`config.mk`:
```
export PLATFORM = asap7
export DESIGN_NAME = fusion_seq_ctrl
export DESIGN_NICKNAME = d
export VERILOG_FILES = /design/src/rtl/fusion_seq_ctrl.sv
export SDC_FILE = /design/constraint.sdc
export NUM_CORES = 1
export LEC_CHECK = 0
export BUFFER_PORTS_ARGS = -buffer_cell BUFx2_ASAP7_75t_R
export CORE_UTILIZATION = 64
export CORNER = WC
export CTS_CLUSTER_SIZE = 16
export DETAILED_ROUTE_END_ITERATION = 7
export PLACE_DENSITY = 0.89
export SETUP_SLACK_MARGIN = 15.0
export SYNTH_ARGS = -nofsm -noshare
export SYNTH_HDL_FRONTEND = slang
export SYNTH_SLANG_ARGS = --single-unit
```
`constraint.sdc`:
```
# times in ps, capacitances in fF
create_clock -name clk -period 2820 [get_ports clk]
set_input_delay 705 -clock clk [delete_from_list [all_inputs] [get_ports clk]]
set_output_delay 705 -clock clk [all_outputs]
set_load 10 [all_outputs]
```
`src/rtl/fusion_seq_ctrl.sv`:
```
// Job sequencer for one fusion_unit: streams operand words, sums the
// product lanes of each result and returns the scalar over valid/ready.
module fusion_seq_ctrl #(
  parameter int FU_LAT = 1,
  parameter int LEN_W  = 16,
  parameter int ACC_W  = 32
) (
  input  logic             clk,
  input  logic             rst,
  input  logic             job_valid,
  output logic             job_ready,
  input  logic [1:0]       job_cfga,
  input  logic [1:0]       job_cfgb,
  input  logic             job_sa,
  input  logic             job_sb,
  input  logic [LEN_W-1:0] job_len,
  input  logic             op_valid,
  output logic             op_ready,
  input  logic [7:0]       op_a,
  input  logic [7:0]       op_b,
  output logic [7:0]       fu_a,
  output logic [7:0]       fu_b,
  output logic             fu_sa,
  output logic             fu_sb,
  output logic [1:0]       fu_cfga,
  output logic [1:0]       fu_cfgb,
  input  logic [63:0]      fu_out,
  output logic             res_valid,
  input  logic             res_ready,
  output logic [ACC_W-1:0] res_data,
  output logic             busy,
  output logic             cfg_err
);

  localparam logic [1:0] IDLE  = 2'd0;
  localparam logic [1:0] RUN   = 2'd1;
  localparam logic [1:0] DRAIN = 2'd2;
  localparam logic [1:0] DONE  = 2'd3;

  logic [1:0]       state;
  logic [LEN_W-1:0] len;
  logic [LEN_W-1:0] issued;
  logic [FU_LAT:0]  vpipe;
  logic [ACC_W-1:0] acc;
  logic [ACC_W-1:0] lane_sum;
  logic             job_fire;
  logic             cfg_bad;
  logic             op_fire;
  logic             last_fire;
  logic             sx;
  logic             one_lane;
  logic             two_lane;

  function automatic logic [ACC_W-1:0] ext(
    input logic [15:0] v,
    input logic        s
  );
    return s ? {{(ACC_W-16){v[15]}}, v}
             : {{(ACC_W-16){1'b0}}, v};
  endfunction

  assign job_ready = (state == IDLE);
  assign busy      = (state != IDLE);
  assign res_valid = (state == DONE);
  assign res_data  = acc;

  assign job_fire  = job_valid & job_ready;
  assign cfg_bad   = (job_cfga == 2'b11) | (job_cfgb == 2'b11);
  assign op_ready  = (state == RUN) && (issued < len);
  assign op_fire   = op_valid & op_ready;
  assign last_fire = op_fire && (issued == len - 1'b1);

  assign sx       = fu_sa | fu_sb;
  assign one_lane = ({fu_cfga, fu_cfgb} == 4'b1010);
  assign two_lane = ({fu_cfga, fu_cfgb} == 4'b1001)
                  | ({fu_cfga, fu_cfgb} == 4'b0110);

  // Lane layout depends only on the latched precision pair.
  always_comb begin
    lane_sum = ext(fu_out[15:0], sx);
    if (!one_lane)
      lane_sum = lane_sum + ext(fu_out[47:32], sx);
    if (!one_lane && !two_lane)
      lane_sum = lane_sum + ext(fu_out[31:16], sx)
                          + ext(fu_out[63:48], sx);
  end

  always_ff @(posedge clk or posedge rst) begin
    if (rst) begin
      state   <= IDLE;
      len     <= '0;
      issued  <= '0;
      vpipe   <= '0;
      acc     <= '0;
      fu_a    <= '0;
      fu_b    <= '0;
      fu_sa   <= 1'b0;
      fu_sb   <= 1'b0;
      fu_cfga <= '0;
      fu_cfgb <= '0;
      cfg_err <= 1'b0;
    end else begin
      cfg_err <= 1'b0;
      vpipe   <= {vpipe[FU_LAT-1:0], op_fire};
      if (vpipe[FU_LAT])
        acc <= acc + lane_sum;
      unique case (state)
        IDLE: begin
          if (job_fire) begin
            if (cfg_bad) begin
              cfg_err <= 1'b1;
            end else begin
              fu_cfga <= job_cfga;
              fu_cfgb <= job_cfgb;
              fu_sa   <= job_sa;
              fu_sb   <= job_sb;
              len     <= job_len;
              issued  <= '0;
              acc     <= '0;
              state   <= (job_len == '0) ? DONE : RUN;
            end
          end
        end
        RUN: begin
          if (op_fire) begin
            fu_a   <= op_a;
            fu_b   <= op_b;
            issued <= issued + 1'b1;
            if (last_fire)
              state <= DRAIN;
          end
        end
        DRAIN: begin
          // Only the tail may be set: it is summed on this same edge.
          if (vpipe[FU_LAT-1:0] == '0)
            state <= DONE;
        end
        DONE: begin
          if (res_ready)
            state <= IDLE;
        end
        default: state <= IDLE;
      endcase
    end
  end

endmodule

```
==> flow_summary.ini, run 1 <==
[pwr]
p_seq_frac = 0.147
power_frac_comb = 0.807
p_sw_uw = 206.1
p_clk_frac = 0.046
leakage_uw = 1.743
power_density_nw_per_um2 = 2396
ir_drop_mv = 1.237
p_int_uw = 211.1
switching_share = 0.4919

[cts]
post-cts-setup-buffer-count = 0
cts_tree = done
cts-resized-gates = 0
clock_sinks = 91
cts_hold_buf = 0
cts.clk_slew.worst_paths_ps = 47
ctsRootBufferMaster = BUFx4
htree_num_levels = 3
clockBufferDepth = 2
cts_made_buffers = 9
clkLatencyLatePin_ps = 103

[placed_design]
dp_slack_ps = 581.1
gp_congestion = 0.5902
portBuffers = 165
place_hpwl_um = 2604
postPlaceCellArea_um2 = 172.2

[synth]
syn-cell-area_um2 = 157.2
synth-main-ff-cell = DFFASRHQNx1
syn_inst = 1270
synth.largest_area_cell = DFFASRHQNx1
ys_types = 48
yosys-top-cells-area = DFFASRHQNx1 (22%), XNOR2x2 (7.1%), AO21x1 (6.5%)
yosys.area_share.simple = 0.2585
yosysMostFrequentCell = INVx1
synthAdderAreaFrac = 0.06315
synthTopCellsByCount = INVx1 (126), AO21x1 (116), DFFASRHQNx1 (91), OA21x2 (88), AND2x2 (82)
synth_async_sr_flop_share = 1.000
yosysSeqAreaShare = 0.2194
yosys_warnings = 1
synth_comb_area_leader = compound AO/OA/AOI/OAI gates
synth-xor-area-share = 0.1105
avgSynthCellArea_um2 = 0.1238
ys_seq_elements = 91
yosysTopAreaCellShare = 0.2194
synth-compound-area-share = 0.2781

[die]
dieHeight_um = 17.67
ios = 166
die_x_um = 17.67
initial_core_util = 0.6546
die_area_um2 = 312.3
rows = 57
coreArea_um2 = 240.2

[sta]
slew_violations = 0
finalHoldViolCount = 0
min_period_ps = 2139
layout_setup_ws_ps = 680.9
fin_setup_tns_ps = 0
clock.fmax_ghz = 0.4675
tightest_slew_ps = 243.1
rsz0062_at_grt = false
period_share = 0.7585
skew_ps = 10.24
setup_violations = 0
slew_headroom = 0.2402

[setup_path]
worst-path-stages = 31
crit_top_cell = AND2x2
critPathRequiredTime_ps = 2890
slowest_delay_ps = 137
ff2ff_path_depth = 26
cp_slowest_cell = FAx1
end_kind = flip-flop
critPathMaxFanout = 26
worstSetupPathType = primary input to flip-flop
arrival_ps = 2209
critPathBufInv = 2
critical_path.top_delay_family = compound AO/OA/AOI/OAI gates
crit_path_start_kind = primary input

[run_status]
status = completed

[drt]
via_per_inst = 7.788
vias = 12437
drc_errors = 0
route.antenna.remaining_nets = 0
first_pass_iters = 4
wl_per_cell_um = 2.045
drt_wl_total_um = 3266
drtIter0Drc = 278

[layout]
fin_area_um2 = 174.9
drive_gt1_frac = 0.4194
antennaDiodeCount = 0
syn_to_final_growth_pct = 11.22
fin_util = 0.7280
final_nets = 1606

[job]
drv_cap = 0

[global_routing]
gr-total-overflow = 0
grt_pass1_vias = 11275
grt_start_max_net_pins = 67
grt.total_usage = 0.1235
grt_first_pass_wirelength_um = 5303

[hold_path]
hold_class = flip-flop to flip-flop
hold_depth = 1
[logic make-up (layout without fill, tap and decap cells)]
group                      count (synthesis)  in the layout
AOI/OAI and AO/OA                        373            373
xor gates and xnor gates                 108            108
adders and majority gates                 64             64
buffers and inverters                    200            323
DFF                                       91             91
other                                      1             91
and+or+nand+nor                          433            433
[stage by stage]
| stage | instances | power, uW | hold WS (ps) |
|---|---|---|---|
| after floorplan | 1360 | 365.7 | 77.21 |
| after global placement | 1581 | 393.6 | 79.17 |
| after detailed placement | 1581 | 398.1 | 78.62 |
| after CTS | 1597 | 417.4 | 71.39 |
| after global routing | 1597 | 433.9 | 77.39 |
| final | 1597 | 419.0 | 72.39 |
[registers in the layout, indices dropped and copies added, names as in the netlist]
signal and flops:
cfg_err 1, vpipe 2, issued 16, state 2, res_data 32, fu_cfga 2, len 16, fu_cfgb 2
fu_a 8, fu_sb 1, fu_b 8, fu_sa 1
[layout by cell type, fill, tap and decap left out, types with 6 or more instances in the layout]
cell	Yosys	final
AND2x2	82	82
AND3x1	61	61
AND4x1	23	23
AND5x1	7	7
AO211x2	10	10
AO21x1	116	116
AO221x1	11	11
AO31x2	6	6
AO32x1	8	8
AOI211x1	16	16
AOI21x1	17	17
AOI221x1	6	6
BUFx2	65	175
BUFx4	0	9
DFFASRHQNx1	91	91
FAx1	21	21
INVx1	126	125
MAJx2	43	43
NAND2x1	64	64
NAND3x1	7	7
NOR2x1	33	33
NOR3x1	11	11
OA211x2	27	27
OA21x2	88	88
OA31x2	8	8
OAI21x1	44	44
OR2x2	45	45
OR3x1	60	60
OR4x1	24	24
OR5x1	12	12
TIEHIx1	1	91
XNOR2x2	70	70
XOR2x2	35	35
[power by group through the flow]
stage | sequential, uW | clock, uW | combinational, uW
final | 61.6 | 19.3 | 338
after global routing | 62.6 | 20.3 | 351
after CTS | 61.4 | 19.3 | 337
after detailed placement | 62.2 | 0 | 336
after global placement | 61.8 | 0 | 332
after floorplan | 55.1 | 0 | 311
[worst paths after layout]
check | startpoint | to | slack, ps
worst max-delay path | fu_out[0] | res_data[31]$_DFF_PP0_ | 681
worst min-delay path | vpipe[0]$_DFF_PP0_ | vpipe[1]$_DFF_PP0_ | 72
worst max register to register | fu_cfgb[0]$_DFFE_PP0P_ | res_data[31]$_DFF_PP0_ | 1198
worst min register to register | vpipe[0]$_DFF_PP0_ | vpipe[1]$_DFF_PP0_ | 72
max in group asynchronous | rst | len[7]$_DFFE_PP0P_ | 1951
min in group asynchronous | rst | res_data[22]$_DFF_PP0_ | 642
[layout make-up]
type / count / area [um^2]
Multi-Input combinational cell: 978 / 111.7
Fill cell: 1269 / 65.32
Sequential cell: 91 / 34.50
Timing Repair Buffer: 176 / 12.87
Inverter: 131 / 5.861
Tie cell: 91 / 3.980
Tap cell: 114 / 3.324
Clock inverter: 7 / 1.750
Clock buffer: 9 / 0.9185
[metal layers]
layer	up-vias	wire length, um	part of all wire	track usage
M1	4739	-	-	-
M4	97	372	0.11	0.02104
M7	-	0	0	0
M3	844	1659	0.51	0.2586
M5	0	84	0.026	0.02594
M6	0	0	0	0
M2	6757	1149	0.35	0.2942
No activity file was read; power rests on OpenSTA's default activity.
==> inputs of run 2 (changes only) <==
- CORE_UTILIZATION: 64 -> 60
- PLACE_DENSITY: 0.89 -> 0.84
- clock period: 2820 -> 2190 ps (I/O delays scaled with it)
==> run 2 against run 1 <==
Critical path depth stayed put. Register-to-register slack lost 630 ps. Worst hold slack better by 6.5 ps. Critical endpoint unchanged. Highest routed layer unchanged.
==> flow_summary.ini, run 2 (synthesis results as in run 1) <==
[placed_design]
gp_congestion = 0.5804
portBuffers = 165
place_hpwl_um = 2652

[hold_path]
hold_class = flip-flop to flip-flop

[layout]
final_common_cell = BUFx2
fin_util = 0.6777
multi_input_area_um2 = 111.7
largest_reg_flops = 32
antennaDiodeCount = 0
mostFrequentLayoutCells = BUFx2 (179), INVx1 (125), AO21x1 (116), DFFASRHQNx1 (91), TIEHIx1 (91)
final_nets = 1608
fill_cells = 1455
layout.area.seq_um2 = 34.50
syn_to_final_growth_pct = 10.87
drive_gt1_frac = 0.4202

[cts]
cts_made_buffers = 9
cts.clk_slew.worst_paths_ps = 42
clockBufferDepth = 2
clkLatencyLatePin_ps = 100
post-cts-setup-buffer-count = 0
clock_sinks = 91
cts-resized-gates = 0
ctsRootBufferMaster = BUFx4
cts_hold_buf = 0
cts_tree = done
htree_num_levels = 3

[die]
die_x_um = 18.19
coreArea_um2 = 257.2
rows = 59
die_area_um2 = 330.8
ios = 166
initial_core_util = 0.6112
dieHeight_um = 18.19

[drt]
drtIter0Drc = 356
first_pass_iters = 4
wl_per_cell_um = 2.051
drt_wl_total_um = 3287
drc_errors = 0
route.antenna.remaining_nets = 0
via_per_inst = 7.770
vias = 12456

[setup_path]
cp_slowest_cell = FAx1
end_kind = flip-flop
worstSetupPathType = primary input to flip-flop
critPathRequiredTime_ps = 2259
slowest_delay_ps = 140
crit_path_start_kind = primary input
crit_top_cell = AND2x2
critPathMaxFanout = 26
arrival_ps = 2057

[sta]
fin_setup_tns_ps = 0
period_share = 0.9078
slew_violations = 0
skew_ps = 9.744
slew_headroom = 0.1872
clock.fmax_ghz = 0.5030
rsz0062_at_grt = false
min_period_ps = 1988
tightest_slew_ps = 260.1
finalHoldViolCount = 0
setup_violations = 0

[global_routing]
gr-total-overflow = 0
grt_pass1_vias = 11377
grt_start_max_net_pins = 61
grt_first_pass_wirelength_um = 5279
grt.total_usage = 0.1196

[pwr]
p_seq_frac = 0.147
leakage_uw = 1.740
power_density_nw_per_um2 = 3083
p_sw_uw = 264.2
p_int_uw = 271.5
ir_drop_mv = 1.527
p_clk_frac = 0.043
power_frac_comb = 0.810
switching_share = 0.4916

[run_status]
status = completed

[job]
drv_cap = 0
==> run 2: final timing paths <==
path	slack, ps	to	startpoint	cells past startpoint
min	79	vpipe[1]$_DFF_PP0_	vpipe[0]$_DFF_PP0_	1
max in group asynchronous	1485	res_data[3]$_DFF_PP0_	rst	3
max reg2reg	570	res_data[31]$_DFF_PP0_	fu_cfgb[0]$_DFFE_PP0P_	26
max	202	res_data[31]$_DFF_PP0_	fu_out[0]	31
min in group asynchronous	485	fu_b[6]$_DFFE_PP0P_	rst	2
min reg2reg	79	vpipe[1]$_DFF_PP0_	vpipe[0]$_DFF_PP0_	1
==> run 2: metrics by stage <==
stage | std cells | total power [uW] | hold WS, ps | setup WS, ps | area, um^2
finish | 1603 | 537.4 | 78.86 | 201.8 | 174.3
CTS | 1603 | 536.3 | 79.08 | 211.5 | 174.3
global placement | 1587 | 507.6 | 79.06 | 140.7 | 172.4
detailed placement | 1587 | 513.5 | 80.14 | 106.3 | 172.4
global route | 1603 | 557.6 | 83.16 | 158.8 | 174.3
floorplan | 1360 | 470.4 | 77.21 | 293.5 | 161.2
==> run 2: power by group through the flow <==
stage | Sequential [uW] | Clock [uW] | Combinational [uW]
final | 79.0 | 23.0 | 435
after floorplan | 70.8 | 0 | 400
after global placement | 79.6 | 0 | 428
after global routing | 80.5 | 24.4 | 453
after CTS | 78.8 | 23.2 | 434
after detailed placement | 79.8 | 0 | 434
==> run 2: area by class of cell <==
cell class                 instances  area share
multi-input combinational        978      0.6406
clock buffer                      10    0.005688
tap                              118     0.01974
tie                               91     0.02284
inverter                         131     0.03363
timing repair buffer             178     0.07445
clock inverter                     6    0.005186
sequential                        91      0.1979
==> run 2: worst max-delay path: cells and delay by family <==
family	cells	cell delay [ps]
compound gates	11	454
xor+xnor	3	174
fa+ha+maj	6	385
buf+inv	2	68
simple gates	9	420
==> run 2: layer usage <==
layer	vias up	track usage	routed length, um
M2	6808	0.2818	1151
M4	88	0.02272	407
M1	4745	-	-
M6	0	0	0
M3	815	0.2507	1639
M7	-	0	0
M5	0	0.02608	88
==> inputs of run 3 (changes only) <==
- CORE_UTILIZATION: 60 -> 61
- CTS_BUF_LIST: unset -> BUFx4_ASAP7_75t_R
- PLACE_DENSITY: 0.84 -> 0.85
==> run 3 against run 2 <==
Utilization grew 0.74 points. Clock power barely moved. Critical path depth unchanged. Highest routed layer unchanged. Global-route usage about the same. Largest cell class unchanged.
==> flow_summary.ini, run 3 (synthesis results as in run 1) <==
[drt]
wl_per_cell_um = 2.038
drt_wl_total_um = 3265
drc_errors = 0
route.antenna.remaining_nets = 0
vias = 12451
via_per_inst = 7.772
drtIter0Drc = 322
first_pass_iters = 5

[hold_path]
hold_class = flip-flop to flip-flop

[cts]
clkLatencyLatePin_ps = 101
post-cts-setup-buffer-count = 0
ctsRootBufferMaster = BUFx4
cts-resized-gates = 0
clockBufferDepth = 2
clock_sinks = 91
htree_num_levels = 3
cts_hold_buf = 0
cts.clk_slew.worst_paths_ps = 45
cts_tree = done
cts_made_buffers = 9

[placed_design]
numPlacedInstances = 1586
place_hpwl_um = 2634
gp_congestion = 0.5790
portBuffers = 165

[run_status]
status = completed

[die]
initial_core_util = 0.6174
die_x_um = 18.05
die_area_um2 = 325.9
coreArea_um2 = 254.6
dieHeight_um = 18.05
rows = 59
ios = 166

[layout]
antennaDiodeCount = 0
final_common_cell = BUFx2
mostFrequentLayoutCells = BUFx2 (177), INVx1 (125), AO21x1 (116), DFFASRHQNx1 (91), TIEHIx1 (91)
final_nets = 1607
syn_to_final_growth_pct = 10.96
fill_cells = 1401
layout.cells.non_filler = 1602
drive_gt1_frac = 0.4198
largest_reg_flops = 32

[setup_path]
crit_top_cell = AND2x2
r2r_slack_ps = 578
worstSetupPathType = primary input to flip-flop
critPathBufInv = 2
critical_path.top_delay_family = compound AO/OA/AOI/OAI gates
slowest_delay_ps = 135
critPathRequiredTime_ps = 2259
arrival_ps = 2041
cp_slowest_cell = FAx1
critPathMaxFanout = 26
end_kind = flip-flop
crit_path_start_kind = primary input

[global_routing]
grt.total_usage = 0.1191
gr-total-overflow = 0
grt_start_max_net_pins = 58
grt_pass1_vias = 11417
grt_first_pass_wirelength_um = 5241

[sta]
min_period_ps = 1972
rsz0062_at_grt = false
fin_setup_tns_ps = 0
skew_ps = 10.84
finalHoldViolCount = 0
setup_violations = 0
slew_headroom = 0.1952
clock.fmax_ghz = 0.5070
tightest_slew_ps = 257.5
period_share = 0.9006
slew_violations = 0

[pwr]
leakage_uw = 1.739
ir_drop_mv = 1.570
power_density_nw_per_um2 = 3077

[job]
drv_cap = 0
run 3: cell types whose count changed in the layout (fill, tap and decap cells not counted), sizes merged:
cell,delta
BUF,-1
CKINVDC,+1
INV,-1
run 3: path summary, 6_finish.rpt:
path,start,endpoint,cells past startpoint
min,vpipe[0]$_DFF_PP0_,vpipe[1]$_DFF_PP0_,1
min reg2reg,vpipe[0]$_DFF_PP0_,vpipe[1]$_DFF_PP0_,1
min in group asynchronous,rst,fu_b[0]$_DFFE_PP0P_,2
max,fu_out[0],res_data[31]$_DFF_PP0_,31
max reg2reg,fu_cfgb[0]$_DFFE_PP0P_,res_data[31]$_DFF_PP0_,26
max in group asynchronous,rst,res_data[3]$_DFF_PP0_,3
run 3: area by class of cell:
cell class                 count  area, um^2  share of cell area
timing repair buffer         177       12.90             0.07397
tie                           91       3.980             0.02282
clock inverter                 6       1.094            0.006268
sequential                    91       34.50              0.1977
multi-input combinational    978       111.7              0.6400
tap                          118       3.441             0.01972
inverter                     131       5.861             0.03360
clock buffer                  10       1.021            0.005850
run 3: through the flow:
step | setup WS (ps) | hold slack [ps] | utilization | total power, uW | instance area, um^2
floorplan | 293.5 | 77.21 | - | 470.4 | 161.2
global placement | 139.9 | 78.93 | 0.6768 | 507.1 | 172.3
detailed placement | 117.1 | 79.01 | 0.6768 | 512.7 | 172.3
CTS | 222.3 | 78.31 | 0.6851 | 535.4 | 174.5
global route | 172.9 | 85.62 | 0.6851 | 556.4 | 174.5
finish | 217.8 | 78.04 | 0.6851 | 536.8 | 174.5
run 3: report_power, final:
part / switching [uW] / internal (uW) / total, uW
logic: 227 / 206 / 435
clock network: 14.9 / 8.11 / 23.0
registers: 21.7 / 57.3 / 79.2
run 3: worst register-to-register path: cells and delay by family (launching register included):
| family | cells | stage delay [ps] |
|---|---|---|
| buffers and inverters | 3 | 190 |
| adder cells (fa/ha/maj) | 4 | 295 |
| flip-flops | 1 | 122 |
| AO/OA/AOI/OAI | 9 | 396 |
| AND/OR/NAND/NOR | 8 | 454 |
| XOR/XNOR | 2 | 127 |
run 3: routing by layer:
metal / share of wire / wire, um / track usage
M7: 0 / 0 / 0
M6: 0 / 0 / 0
M2: 0.35 / 1140 / 0.2759
M3: 0.51 / 1650 / 0.2526
M5: 0.028 / 93 / 0.02590
M4: 0.12 / 380 / 0.02433
